===== config.mk =====
export PLATFORM = ihp-sg13g2
export DESIGN_NAME = fir_cmem_ctrl
export DESIGN_NICKNAME = d
export VERILOG_FILES = /design/src/rtl/fir_pkg.sv /design/src/rtl/fir_cmem_ctrl.sv
export SDC_FILE = /design/constraint.sdc
export NUM_CORES = 1
export LEC_CHECK = 0
export ABC_AREA = 1
export BUFFER_PORTS_ARGS = -buffer_cell sg13g2_buf_2
export CORE_AREA = 18 18 145 148
export DETAILED_ROUTE_END_ITERATION = 16
export DIE_AREA = 0 0 163 166
export PLACE_DENSITY = 0.58
export REMOVE_ABC_BUFFERS = 1
export SLEW_MARGIN = 20
export SYNTH_ARGS = -nofsm -noshare
export SYNTH_HDL_FRONTEND = slang
export SYNTH_SLANG_ARGS = --single-unit

===== constraint.sdc =====
create_clock -name clk -period 1.32 [get_ports clk]
set_input_delay 0.198 -clock clk [delete_from_list [all_inputs] [get_ports clk]]
set_output_delay 0.198 -clock clk [all_outputs]
set_load 0.05 [all_outputs]

===== src/rtl/fir_pkg.sv =====
// Shared constants and FSM encoding for the FIR coefficient-memory controller.
package fir_pkg;
    localparam int AW_DEF   = 6;
    localparam int DW_DEF   = 16;
    localparam int NTAP_DEF = 2 ** AW_DEF;

    typedef enum logic [2:0] {
        IDLE,
        SWEEP,
        DRAIN,
        HOST_WR,
        HOST_RD,
        HOST_RSP
    } state_t;
endpackage


===== src/rtl/fir_cmem_ctrl.sv =====
// Arbitrates a single-port coefficient RAM between full-table sweeps feeding
// the FIR datapath and single-word host reads/writes.
module fir_cmem_ctrl
    import fir_pkg::*;
#(
    parameter int AW   = AW_DEF,
    parameter int DW   = DW_DEF,
    parameter int NTAP = NTAP_DEF
) (
    input  logic          clk,
    input  logic          rst_n,
    input  logic          sweep_start,
    output logic          sweep_busy,
    output logic          sweep_drop,
    output logic          coef_valid,
    output logic [AW-1:0] coef_idx,
    output logic [DW-1:0] coef_data,
    output logic          coef_last,
    input  logic          host_req,
    input  logic          host_we,
    input  logic [AW-1:0] host_addr,
    input  logic [DW-1:0] host_wdata,
    output logic          host_ack,
    output logic          host_rvalid,
    output logic [DW-1:0] host_rdata,
    output logic          cmem_cen,
    output logic          cmem_wen,
    output logic [AW-1:0] cmem_a,
    output logic [DW-1:0] cmem_d,
    input  logic [DW-1:0] cmem_q
);
    localparam logic [AW-1:0] LAST_IDX = AW'(NTAP - 1);

    state_t          r_state;
    logic            r_prio;
    logic            r_cen, r_wen;
    logic [AW-1:0]   r_a;
    logic [DW-1:0]   r_d;
    logic            r_ack, r_rvalid;
    logic [DW-1:0]   r_rdata;
    logic            r_cvalid, r_clast;
    logic [AW-1:0]   r_cidx;
    logic            w_accept_sweep;

    // A pending host request with priority beats a simultaneous sweep_start.
    assign w_accept_sweep = (r_state == IDLE) && sweep_start && !(host_req && r_prio);

    assign sweep_drop  = rst_n && sweep_start && !w_accept_sweep;
    assign sweep_busy  = (r_state == SWEEP) || (r_state == DRAIN);
    assign coef_valid  = r_cvalid;
    assign coef_idx    = r_cidx;
    assign coef_last   = r_clast;
    assign coef_data   = cmem_q;
    assign host_ack    = r_ack;
    assign host_rvalid = r_rvalid;
    // Read data is live from the RAM in the response cycle, then held.
    assign host_rdata  = (r_state == HOST_RSP) ? cmem_q : r_rdata;
    assign cmem_cen    = r_cen;
    assign cmem_wen    = r_wen;
    assign cmem_a      = r_a;
    assign cmem_d      = r_d;

    always_ff @(posedge clk) begin
        if (!rst_n) begin
            r_state  <= IDLE;
            r_prio   <= 1'b0;
            r_cen    <= 1'b1;
            r_wen    <= 1'b1;
            r_a      <= '0;
            r_d      <= '0;
            r_ack    <= 1'b0;
            r_rvalid <= 1'b0;
            r_rdata  <= '0;
            r_cvalid <= 1'b0;
            r_clast  <= 1'b0;
            r_cidx   <= '0;
        end else begin
            r_cen    <= 1'b1;
            r_wen    <= 1'b1;
            r_a      <= '0;
            r_d      <= '0;
            r_ack    <= 1'b0;
            r_rvalid <= 1'b0;
            // Sweep data emerges one cycle after its read is issued.
            r_cvalid <= (r_state == SWEEP);
            r_clast  <= (r_state == SWEEP) && (r_a == LAST_IDX);
            r_cidx   <= r_a;
            case (r_state)
                IDLE: begin
                    if (w_accept_sweep) begin
                        r_state <= SWEEP;
                        r_cen   <= 1'b0;
                    end else if (host_req) begin
                        r_prio <= 1'b0;
                        r_cen  <= 1'b0;
                        r_a    <= host_addr;
                        if (host_we) begin
                            r_state <= HOST_WR;
                            r_wen   <= 1'b0;
                            r_d     <= host_wdata;
                            r_ack   <= 1'b1;
                        end else begin
                            r_state <= HOST_RD;
                        end
                    end
                end
                SWEEP: begin
                    if (r_a == LAST_IDX) begin
                        r_state <= DRAIN;
                        if (host_req) r_prio <= 1'b1;
                    end else begin
                        r_cen <= 1'b0;
                        r_a   <= r_a + 1'b1;
                    end
                end
                HOST_RD: begin
                    r_state  <= HOST_RSP;
                    r_ack    <= 1'b1;
                    r_rvalid <= 1'b1;
                end
                HOST_RSP: begin
                    r_state <= IDLE;
                    r_rdata <= cmem_q;
                end
                default: r_state <= IDLE;
            endcase
        end
    end
endmodule


==> run summary, run 1 <==
The flow ran to the end, but the final reports show violations. The checks that failed: negative setup slack. The maximum clock path buffer count came out at 2. The number of antenna violations at the first check in global routing came out at 0.

The repair_antennas step left the layout with diodes totalling 0. The worst reg-to-reg path cell count is 9. The tool flagged a number of max-cap violations equal to 0.

The number of tapcells came out at 0. The kind of end point of the critical path is an output port. The power share of the combinational group came out at 0.216. For the final routed database, the setup TNS stands at -0.1693 ps. STA classifies the critical path startpoint as a flip-flop.

Synthesis inferred 54 register bits. The cell sitting at the root of the clock tree is a sg13g2_buf_4. After detailed placement, the total cell area comes to about 5500 sq um. The max-fanout violation count is 0. The top-level port count came out at between 100 and 150. The share of total power dissipated in the clock network is 0.161. The routed via count divided by cell count is 4.416. For the worst setup path, the data required time is approximately 1100 ps. The worst setup path is of the reg -> out kind. The number of max-slew violations in the final report is 0. The path with the worst hold slack has its endpoint at cmem_d[3]. The sum of overflow across all layers after global routing came out at 0. The final hold violation count is 0. The biggest area contributor in the post-synthesis netlist is sg13g2_dfrbpq_1. The internal power came out at 2.894 mW. In this run the mean area of a mapped cell was roughly 17 sq um. CTS saw 54 sinks. The top cell types in the final layout, fill and taps aside, are 97 x sg13g2_buf_2, 54 x sg13g2_tiehi, 51 x sg13g2_dfrbpq_1, 35 x sg13g2_inv_1, 30 x sg13g2_nor2_1. The share of the synthesized area in the top cell type came out at 0.6173. The x dimension of the die is between 150 and 200 um. The wire length of the first global-routing pass is between 10,000 and 15,000 um. The power density over cell area is roughly 620 nW/um^2.

The number of endpoints failing setup at the final stage came out at 1. The startpoint identified for the worst hold timing path is host_wdata[3]. For this run, the top clock speed supported by timing is 0.7575 GHz. The final core area utilization came out at 0.3741. Detailed routing inserted a total of just under 2k vias. The count of nets after finishing is approximately 480. The final setup skew is between 7 and 8 ps.

The number of buffers inserted during clock tree synthesis is 9. The number of rows in the core area came out at 34. In this run the critical register-to-register path is captured at cmem_d[5]. The DRC marker count from the first detailed-route iteration is 61. The maximum vdd ir drop came out at roughly 0.0050 V. The worst endpoint data arrival time came out at between 1000 and 1500 ps. The part of the Yosys area used for sequential elements came out at 0.6173. Along the worst hold path, the cell count comes to 2.

The largest net degree at the start of global routing came out at 9. The initial core utilization is 0.2631. The worst hold path belongs to the class in -> reg. The leading cell type in the layout, fill and taps excluded is sg13g2_buf_2. The number of iterations in the first detailed-routing pass is 4. For this run, the number of Yosys warnings is 1.

The height of the die is 166 um. The H-tree was split into 3 levels. Across every metal layer, demand over resource in global routing totals 0.04559. The area taken by multi-input logic gates is 1208 sq um. The post-detailed-placement half-perimeter wirelength is approximately 7300 um. After routing the design area is around 6100 sq um. After clock tree synthesis, the clock-pin slew on the worst setup and hold paths is 50 ps. The relative max-transition margin came out at 0.9192. The number of fill cells in the layout came out at approximately 1.1k.

The port buffer count is 110. The setup slack after layout came out at -0.1693 ps. The pin slew with the least headroom to its limit is around 200 ps. The clock tree from TritonCTS is built.

The layout cell share with drive strength beyond 1 came out at 0.3379. Clock latency on the worst-skew pair, taken at its later pin, is about 240 ps. The area enclosed by the die boundary is 27,060 sq um. Setup repair after global routing could not meet its margin everywhere.

The worst register-to-register path begins at r_state[0]. After detailed routing, the number of remaining DRC violations is 0. The net switching component of the power came out at around 900 uW. The core region is approximately 16,000 sq um. Summing all flip-flop and latch instances after layout gives approximately 2700 sq um.

Wires add up to between 9000 and 10,000 um. After synthesis, the netlist uses 24 different library cells. After technology mapping, the gate count stands at around 250. Of the total power, the share spent switching nets is 0.2374. The via count of the first global-routing pass came out at 1,912. From synthesis to final layout, the design area changed by 42.17%. The worst setup slack for register-to-register paths came out at roughly 110 ps.

After synthesis, the cell types taking the most area are sg13g2_dfrbpq_1 62%, sg13g2_nor2_1 5.1%, sg13g2_nand2_1 4.2%. The most common flop cell mapped by yosys is sg13g2_dfrbpq_1. The clock period minus worst slack came out at approximately 1300 ps.

In this run the static leakage power is around 660 nW. The final weighted congestion in routability-driven placement is around 0.5. The sequential share of power is 0.624. The synthesized netlist occupies a cell area of 4286 sq um. The setup slack at placement came out at around 77 ps. After detailed routing, the average wire length per cell comes to ~22 um. In the finished design, the share of the clock period the worst path needs comes to 1.000. The worst-path maximum fanout is 8. The number of nets still failing antenna checks after routing came out at 0.
-- worst max-delay path, stage by stage (launching register included) --
cell             delay (ps)
sg13g2_dfrbpq_2         210
sg13g2_inv_4             30
sg13g2_nand3_1          120
sg13g2_buf_8            130
sg13g2_buf_4             90
sg13g2_o21ai_1          130
sg13g2_inv_1             80
sg13g2_buf_8            100
-- worst max path at each step --
| stage | from | end | slack, ps | cells after the start |
|---|---|---|---|---|
| 4_1_cts | r_state[1] | host_rdata[3] | 1 | 7 |
| 6_report | r_state[1] | host_rdata[6] | -0.2 | 7 |
| 2_1_floorplan | r_state[2] | host_rdata[0] | -240 | 3 |
| 3_3_place_gp | r_state[2] | host_rdata[8] | 140 | 6 |
| 5_1_grt | r_state[1] | host_rdata[6] | -90 | 7 |
| 3_5_place_dp | r_state[0] | cmem_d[1] | 80 | 8 |
-- registers in the layout, summed over array words and instances (netlist names) --
signal and cells:
cmem_a 6, cmem_cen 1, cmem_d 16, cmem_wen 1
coef_idx 6, coef_last 1, coef_valid 1, host_ack 1
host_rvalid 1, r_prio 1, r_rdata 16, r_state 3
-- metal layers --
| layer | wire [um] | share of wire | GRT usage | vias up |
|---|---|---|---|---|
| Metal1 | - | - | - | 1112 |
| Metal2 | 5427 | 0.58 | 0.1181 | 792 |
| Metal3 | 3853 | 0.41 | 0.06917 | 17 |
| Metal4 | 93 | 0.0099 | 0 | 0 |
| Metal5 | 0 | 0 | 0 | - |
-- cells in the mapped netlist (all sizes together) (2+ instances only) --
cell type,n
a21oi,7
a22oi,3
buf,25
dfrbpq,54
inv,35
nand2,27
nand2b,17
nand3,7
nand3b,2
nor2,32
nor2b,17
nor3,3
o21ai,18
-- final cells by class --
cell class                      instances  share of cell area
Tie cell                               54             0.06432
Clock buffer                            9             0.02144
Timing Repair Buffer                  145              0.2460
Clock inverter                          2            0.001787
Sequential cell                        54              0.4351
Multi-Input combinational cell        136              0.1983
Inverter                               35             0.03306
-- power by group through the flow --
stage / logic, mW / clock network, mW / registers (mW)
finish: 0.818 / 0.610 / 2.37
detailed placement: 0.706 / 0 / 2.40
floorplan: 0.353 / 0 / 2.48
global route: 0.879 / 0.712 / 2.37
global placement: 0.700 / 0 / 2.40
CTS: 0.743 / 0.653 / 2.37
-- through the flow --
| step | total power [mW] | std cells | hold WS [ps] |
|---|---|---|---|
| finish | 3.797 | 435 | 113.7 |
| global route | 3.960 | 435 | 68.68 |
| floorplan | 2.831 | 279 | 277.4 |
| detailed placement | 3.106 | 401 | 279.0 |
| global placement | 3.098 | 401 | 274.9 |
| CTS | 3.764 | 420 | 92.61 |
-- repair_timing --
item	4_1_cts	5_1_grt
setup buffers	8	15
resized for setup	20	20
pin swaps	8	13
setup endpoints to repair	15	31
hold buffers	0	0
-- cells by family after synthesis --
logic type             synth area share
flip-flops                       0.6173
buffers and inverters           0.09992
other                          0.001694
AO/OA/AOI/OAI                   0.06052
XOR/XNOR                       0.003387
AND/OR/NAND/NOR                  0.2172
Note: power is estimated with default switching activity, not from simulation.
==> run 2: changes to the inputs <==
--- a/config.mk
+++ b/config.mk
@@ -8,6 +8,7 @@
 export ABC_AREA = 1
 export BUFFER_PORTS_ARGS = -buffer_cell sg13g2_buf_2
 export CORE_AREA = 18 18 145 148
+export CTS_BUF_LIST = sg13g2_buf_2 sg13g2_buf_4 sg13g2_buf_8
 export DETAILED_ROUTE_END_ITERATION = 16
 export DIE_AREA = 0 0 163 166
 export PLACE_DENSITY = 0.58
@@ -16,3 +17,4 @@
 export SYNTH_ARGS = -nofsm -noshare
 export SYNTH_HDL_FRONTEND = slang
 export SYNTH_SLANG_ARGS = --single-unit
+export TNS_END_PERCENT = 5
==> run 2 against run 1 <==
Compared with the run above:
- the flow now finishes without violations
- global-route usage barely moved
- total power fell by 0.57%
- non-clock buffer count fell by 8
- critical path depth did not move
- critical path type unchanged
==> run summary, run 2 (synthesis gave the netlist of run 1 again) <==
Result of the run: finished, final reports clean (was finished with violations). The final hold violation count was 0 (unchanged). The cell chosen for the clock root was sg13g2_buf_4 (unchanged). The routed via count came to 1,886 (was 1,921). The area of the placeable core is 16,290 sq um (unchanged).

The number of max-slew violations in the final report came out at 0 (unchanged). The worst-path maximum fanout was 8 (unchanged). The port buffer count came to 110 (unchanged). The share of the clock period used by the worst path after layout came out at 0.9726 (was 1.000). The static leakage came out at 668.3 nW (was 663.4 nW). RSZ-0062 raised after global routing: true (unchanged). The kind of end point of the critical path was an output port (unchanged). CP cell instances: inv_4, nand3_1, buf_8, buf_2, o21ai_1, inv_1, buf_8 (was inv_4, nand3_1, buf_8, buf_4, o21ai_1, inv_1, buf_8). Most frequent cells in the layout: 95 x sg13g2_buf_2, 54 x sg13g2_tiehi, 51 x sg13g2_dfrbpq_1, 35 x sg13g2_inv_1, 30 x sg13g2_nor2_1 (was 97 x sg13g2_buf_2, 54 x sg13g2_tiehi, 51 x sg13g2_dfrbpq_1, 35 x sg13g2_inv_1, 30 x sg13g2_nor2_1). The sum of overflow across all layers after global routing is 0 (unchanged).

The most numerous cell on the critical path is sg13g2_buf_8 (unchanged). The height of the die came out at 166 um (unchanged). The number of fill cells in the layout is 1,075 (was 1,079). The final weighted congestion in routability-driven placement was 0.4996 (unchanged). The via count of the first global-routing pass is 1,910 (was 1,912). The internal power is 2.884 mW (was 2.894 mW). The worst endpoint data arrival time is 1090 ps (was 1120 ps). The number of buffers inserted during clock tree synthesis was 9 (unchanged). The power density over cell area was 625.7 nW/um^2 (was 623.1 nW/um^2). The global routing usage summed across all routing layers came to 0.04552 (was 0.04559). The final routed wirelength across all metal layers is 9112 um (was 9374 um).

The power share of the combinational group is 0.211 (was 0.216). The total DRC errors in the routed layout came out at 0 (unchanged). The leading cell type in the layout, fill and taps excluded was sg13g2_buf_2 (unchanged). The clock transition time at the flip-flop clock pins of the worst setup and hold paths is 50 ps (about the same).

The classification of the worst-slack hold path is in -> reg (unchanged). The top-level port count is 111 (unchanged). The largest net degree at the start of global routing came out at 9 (unchanged). The required arrival time at the worst endpoint was 1120 ps (about the same). The max-fanout violation count is 0 (unchanged). The total power of the final layout is 3.775 mW (was 3.797 mW).

The final core area utilization came out at 0.3704 (was 0.3741). The clock tree from TritonCTS is built (unchanged). The switching part of the total power is 0.2358 (was 0.2374). The DRC marker count from the first detailed-route iteration came out at 60 (was 61). The maximum clock path buffer count came out at 2 (unchanged). The count of nets after finishing came out at 470 (was 478). The number of endpoints failing setup at the final stage came out at 0 (was 1).

The net switching component of the power came out at 890.0 uW (was 901.4 uW). The relative max-transition margin was 0.9169 (was 0.9192). The number of tapcells is 0 (unchanged). The reported max-cap violation count was 0 (unchanged). The clock latency of the later-clocked register in the worst-skew pair came to 240 ps (about the same). The clock period minus worst slack came to 1284 ps (was 1320 ps). The relative area change from synthesis to final layout is 40.77% (was 42.17%).

The register area came to 2651 sq um (unchanged). The classification of the worst setup path was reg -> out (unchanged). The maximum vdd ir drop came out at 0.005044 V (was 0.005046 V). The initial core utilization came to 0.2631 (unchanged). The number of nets still failing antenna checks after routing came out at 0 (unchanged). The number of antenna violations at the first check in global routing came out at 0 (unchanged). The routed via count divided by cell count is 4.417 (was 4.416). The worst setup slack for register-to-register paths is 130 ps (was 110 ps). The final setup skew came to 6.646 ps (was 7.422 ps). The sequential share of power is 0.627 (was 0.624).

The TritonCTS sink count is 54 (unchanged). The cell type of the slowest stage on the worst timing path is sg13g2_dfrbpq_2 (unchanged). The number of iterations in the first detailed-routing pass came out at 4 (unchanged). The H-tree depth reported by CTS is 3 (unchanged). The clock share of power came out at 0.161 (about the same).

The number of rows in the core area came to 34 (unchanged). The peak per-stage delay on the critical path came out at 210 ps (about the same). The x dimension of the die came out at 163 um (unchanged).

The type of origin of the critical path is a flip-flop (unchanged). The area taken by multi-input logic gates came out at 1205 sq um (was 1208 sq um). The layout cell share with drive strength beyond 1 is 0.3419 (was 0.3379).

The average detailed-routed wire length per instance is 21.34 um (was 21.55 um). The number of antenna cells inserted came out at 0 (unchanged). The maximum clock rate came out at 0.7789 GHz (was 0.7575 GHz). The pin slew with the least headroom to its limit came to 208.3 ps (was 202.5 ps).

The wire length of the first global-routing pass is 13,360 um (was 13,380 um). The post-detailed-placement half-perimeter wirelength was 7308 um (unchanged). The area enclosed by the die boundary is 27,060 sq um (unchanged).
[run 2: cell type report]
class                   count  area share
tie cells                  54     0.06496
multi-input cells         136      0.1997
inverters                  35     0.03338
flip-flops and latches     54      0.4394
repair buffers            137      0.2391
clock buffers               9     0.02165
clock inverters             2    0.001805
[run 2: power groups by stage]
| stage | clock [mW] | combinational [mW] | sequential (mW) |
|---|---|---|---|
| 2_1_floorplan | 0 | 0.353 | 2.48 |
| 6_report | 0.609 | 0.798 | 2.37 |
| 3_3_place_gp | 0 | 0.700 | 2.40 |
| 3_5_place_dp | 0 | 0.706 | 2.40 |
| 4_1_cts | 0.653 | 0.742 | 2.37 |
| 5_1_grt | 0.712 | 0.860 | 2.37 |
[run 2: repair_timing]
action                                  4_1_cts  5_1_grt
endpoints found under the setup margin       15       23
pin swaps                                     8       13
hold buffers                                  0        0
setup buffers                                 7        8
gates resized for setup                      21       19
[run 2: metal layers]
| layer | GRT usage | up-vias | wire length, um |
|---|---|---|---|
| Metal1 | - | 1096 | - |
| Metal5 | 0 | - | 0 |
| Metal3 | 0.06917 | 15 | 3825 |
| Metal4 | 0 | 0 | 101 |
| Metal2 | 0.1177 | 775 | 5185 |
[run 2: critical path: cells and delay by family (launching register included)]
| kind | cells | cell delay [ps] |
|---|---|---|
| buf+inv | 5 | 420 |
| simple gates | 1 | 100 |
| flops | 1 | 210 |
| compound gates | 1 | 120 |
[run 2: worst paths after layout]
path | from | end | cells past startpoint
setup / recovery | r_state[1] | host_rdata[5] | 7
hold / removal | host_wdata[3] | cmem_d[3] | 2
setup reg to reg | r_state[0] | cmem_d[2] | 8
hold reg to reg | cmem_a[3] | coef_idx[3] | 2
[run 2: per-stage QoR]
stage,instances,instance area (sq um),worst slack [ps],hold slack (ps),setup TNS [ps]
after floorplan,279,4443,-241.4,277.4,-3906
after global placement,401,5539,142.7,274.9,0
after detailed placement,401,5539,77.01,279.0,0
after CTS,419,5821,-16.23,92.61,-16.23
after global routing,427,6033,-71.98,68.68,-762.4
final,427,6033,36.18,113.6,0
==> run 3: changes to the inputs <==
--- a/config.mk
+++ b/config.mk
@@ -9,6 +9,7 @@
 export BUFFER_PORTS_ARGS = -buffer_cell sg13g2_buf_2
 export CORE_AREA = 18 18 145 148
 export CTS_BUF_LIST = sg13g2_buf_2 sg13g2_buf_4 sg13g2_buf_8
+export CTS_CLUSTER_SIZE = 6
 export DETAILED_ROUTE_END_ITERATION = 16
 export DIE_AREA = 0 0 163 166
 export PLACE_DENSITY = 0.58
==> constraint.sdc (replaced) <==
create_clock -name clk -period 1.32 [get_ports clk]
set_input_delay 0.066 -clock clk [delete_from_list [all_inputs] [get_ports clk]]
set_output_delay 0.066 -clock clk [all_outputs]
set_load 0.05 [all_outputs]
==> run 3 against run 2 <==
Compared with the run above:
- setup slack better by 110 ps
- critical endpoint is now host_rdata[3]
- cell area is 1.4% higher
- maximum frequency is 9.0% higher
- sequential cell count stayed put
- largest cell class unchanged
- clock-buffer cell count stayed put
- clock power is 1% lower
- via count is 2.5% higher
- combinational power is 5.3% lower
- final cell count is 3.0% higher
- worst hold slack worse by 91 ps
- register-to-register slack better by 50 ps
- routed wire length hardly changed
- critical path type unchanged
==> run summary, run 3 (synthesis gave the netlist of run 1 again) <==
The global routing usage summed across all routing layers is 0.04475 (was 0.04552). Result of the run: finished, final reports clean (unchanged). The x dimension of the die is 163 um (unchanged). The type of origin of the critical path is a flip-flop (unchanged). The count of nets after finishing came out at 483 (was 470).

The port buffer count came to 110 (unchanged). Most frequent cells in the layout: 112 x sg13g2_buf_2, 54 x sg13g2_tiehi, 53 x sg13g2_dfrbpq_1, 35 x sg13g2_inv_1, 30 x sg13g2_nor2_1 (was 95 x sg13g2_buf_2, 54 x sg13g2_tiehi, 51 x sg13g2_dfrbpq_1, 35 x sg13g2_inv_1, 30 x sg13g2_nor2_1). The cell total after placement is 402 (was 401). The launch point of the critical path is r_state[1] (unchanged). The clock period minus worst slack is 1178 ps (was 1284 ps). The top-level port count came out at 111 (unchanged). The number of iterations in the first detailed-routing pass is 4 (unchanged). The routed wire length on Metal3 came out at 3819 um (was 3825 um). The largest net degree at the start of global routing is 9 (unchanged). The final core area utilization came to 0.3754 (was 0.3704). The classification of the worst setup path was reg -> out (unchanged). The final weighted congestion in routability-driven placement was 0.5040 (was 0.4996). The number of standard cells in the layout, taps in and fillers out is 440 (was 427). The number of endpoints failing setup at the final stage is 0 (unchanged). The total power of the final layout came out at 3.727 mW (was 3.775 mW). The required arrival time at the worst endpoint was 1250 ps (was 1120 ps). The tightest hold margin came out at 22.71 ps (was 113.6 ps). The number of nets still failing antenna checks after routing is 0 (unchanged). The number of fill cells in the layout came out at 1,057 (was 1,075). The worst-path maximum fanout came out at 8 (unchanged).

The post-detailed-placement half-perimeter wirelength is 7316 um (was 7308 um). The final routed wirelength across all metal layers came to 9118 um (was 9112 um). The routed via count divided by cell count is 4.395 (was 4.417). The area of the placeable core is 16,290 sq um (unchanged). The maximum clock rate is 0.8491 GHz (was 0.7789 GHz). The hold path startpoint is host_addr[0] (was host_wdata[3]). The leading cell type in the layout, fill and taps excluded is sg13g2_buf_2 (unchanged). The total length of routed Metal4 wires came out at 41 um (was 101 um). The static leakage came out at 666.9 nW (was 668.3 nW). The total DRC errors in the routed layout is 0 (unchanged).

The number of antenna cells inserted came out at 0 (unchanged). The cell chosen for the clock root is sg13g2_buf_4 (unchanged). The maximum vdd ir drop came out at 0.004106 V (was 0.005044 V). The routed length on Metal2 is 5257 um (was 5185 um). The sum of overflow across all layers after global routing is 0 (unchanged). The share of the clock period used by the worst path after layout is 0.8922 (was 0.9726). The H-tree depth reported by CTS is 3 (unchanged). The number of tapcells is 0 (unchanged). The classification of the worst-slack hold path is in -> reg (unchanged).

The reg-to-reg critical path startpoint is cmem_a[0] (was r_state[0]). The final setup skew came to 7.346 ps (was 6.646 ps). The number of antenna violations at the first check in global routing came out at 0 (unchanged). RSZ-0062 raised after global routing: false (was true). The relative area change from synthesis to final layout came to 42.68% (was 40.77%). The max-fanout violation count came out at 0 (unchanged). The TritonCTS sink count came out at 54 (unchanged).

The via count of the first global-routing pass is 1,933 (was 1,910). The relative max-transition margin is 0.9216 (was 0.9169). The clock tree from TritonCTS was built (unchanged). The clock latency of the later-clocked register in the worst-skew pair is 240 ps (about the same).

The number of buffers inserted during clock tree synthesis is 9 (unchanged). The final hold violation count is 0 (unchanged). The routed via count is 1,934 (was 1,886). The area enclosed by the die boundary was 27,060 sq um (unchanged). The average detailed-routed wire length per instance is 20.72 um (was 21.34 um). The maximum clock path buffer count came to 2 (unchanged). The number of rows in the core area came out at 34 (unchanged). The layout cell share with drive strength beyond 1 came out at 0.3250 (was 0.3419).

The clock transition time at the flip-flop clock pins of the worst setup and hold paths came to 50 ps (about the same). The kind of end point of the critical path is an output port (unchanged). The wire length of the first global-routing pass was 13,250 um (was 13,360 um).

The DRC marker count from the first detailed-route iteration is 57 (was 60). The number of max-slew violations in the final report is 0 (unchanged). The initial core utilization is 0.2631 (unchanged). The height of the die came out at 166 um (unchanged). The worst endpoint data arrival time was 1110 ps (was 1090 ps). The power density over cell area came out at 609.6 nW/um^2 (was 625.7 nW/um^2). The pin slew with the least headroom to its limit is 196.7 ps (was 208.3 ps).

The reported max-cap violation count came out at 0 (unchanged).
==> run 3: cell types whose count changed in the layout (fill, tap and decap cells not counted), sizes merged <==
cell / previous run / this run
buf: 146 / 138
dlygate4sd3: 0 / 21
==> run 3: metrics by stage <==
stage | setup slack (ps) | instance area, sq um | setup TNS [ps]
finish | 142.3 | 6115 | 0
global route | 3.077 | 6115 | 0
floorplan | -109.4 | 4443 | -1794
CTS | -9.561 | 6022 | -11.42
detailed placement | 219.2 | 5563 | 0
global placement | 227.9 | 5563 | 0
==> run 3: where the power goes <==
group	internal [mW]	switching, mW
registers	2.34	0.0346
clock network	0.256	0.345
logic	0.259	0.496
==> run 3: timing repair <==
action,4_1_cts,5_1_grt
endpoints found under the hold margin,19,2
pin swaps,1,5
endpoints found under the setup margin,3,16
hold buffers,19,2
resized for setup,0,7
setup buffers,1,5
==> run 3: path summary, 6_finish.rpt <==
check | slack, ps | cells past startpoint | end
setup / recovery | 140 | 8 | host_rdata[3]
hold / removal | 20 | 3 | cmem_a[0]
setup reg to reg | 180 | 6 | r_state[1]
hold reg to reg | 290 | 2 | coef_idx[3]
==> run 3: metal layers <==
metal	global-route usage	vias up	part of all wire
Metal3	0.06696	12	0.42
Metal1	-	1121	-
Metal5	0	-	0
Metal2	0.1171	801	0.58
Metal4	0	0	0.0045
==> run 3: cell type report <==
type,instances,area (sq um),area share
Inverter,35,201.4,0.03294
Sequential cell,54,2647,0.4329
Clock inverter,2,10.89,0.001780
Clock buffer,9,130.6,0.02137
Multi-Input combinational cell,136,1205,0.1970
Timing Repair Buffer,150,1528,0.2499
Tie cell,54,391.9,0.06409
==> run 3: critical path, stage by stage, from the launching register on <==
cell and delay, ps:
sg13g2_dfrbpq_1 230, sg13g2_inv_4 40, sg13g2_nand3_1 40, sg13g2_buf_4 120, sg13g2_buf_4 120, sg13g2_nand2b_1 60
sg13g2_o21ai_1 70, sg13g2_inv_1 50, sg13g2_buf_2 140
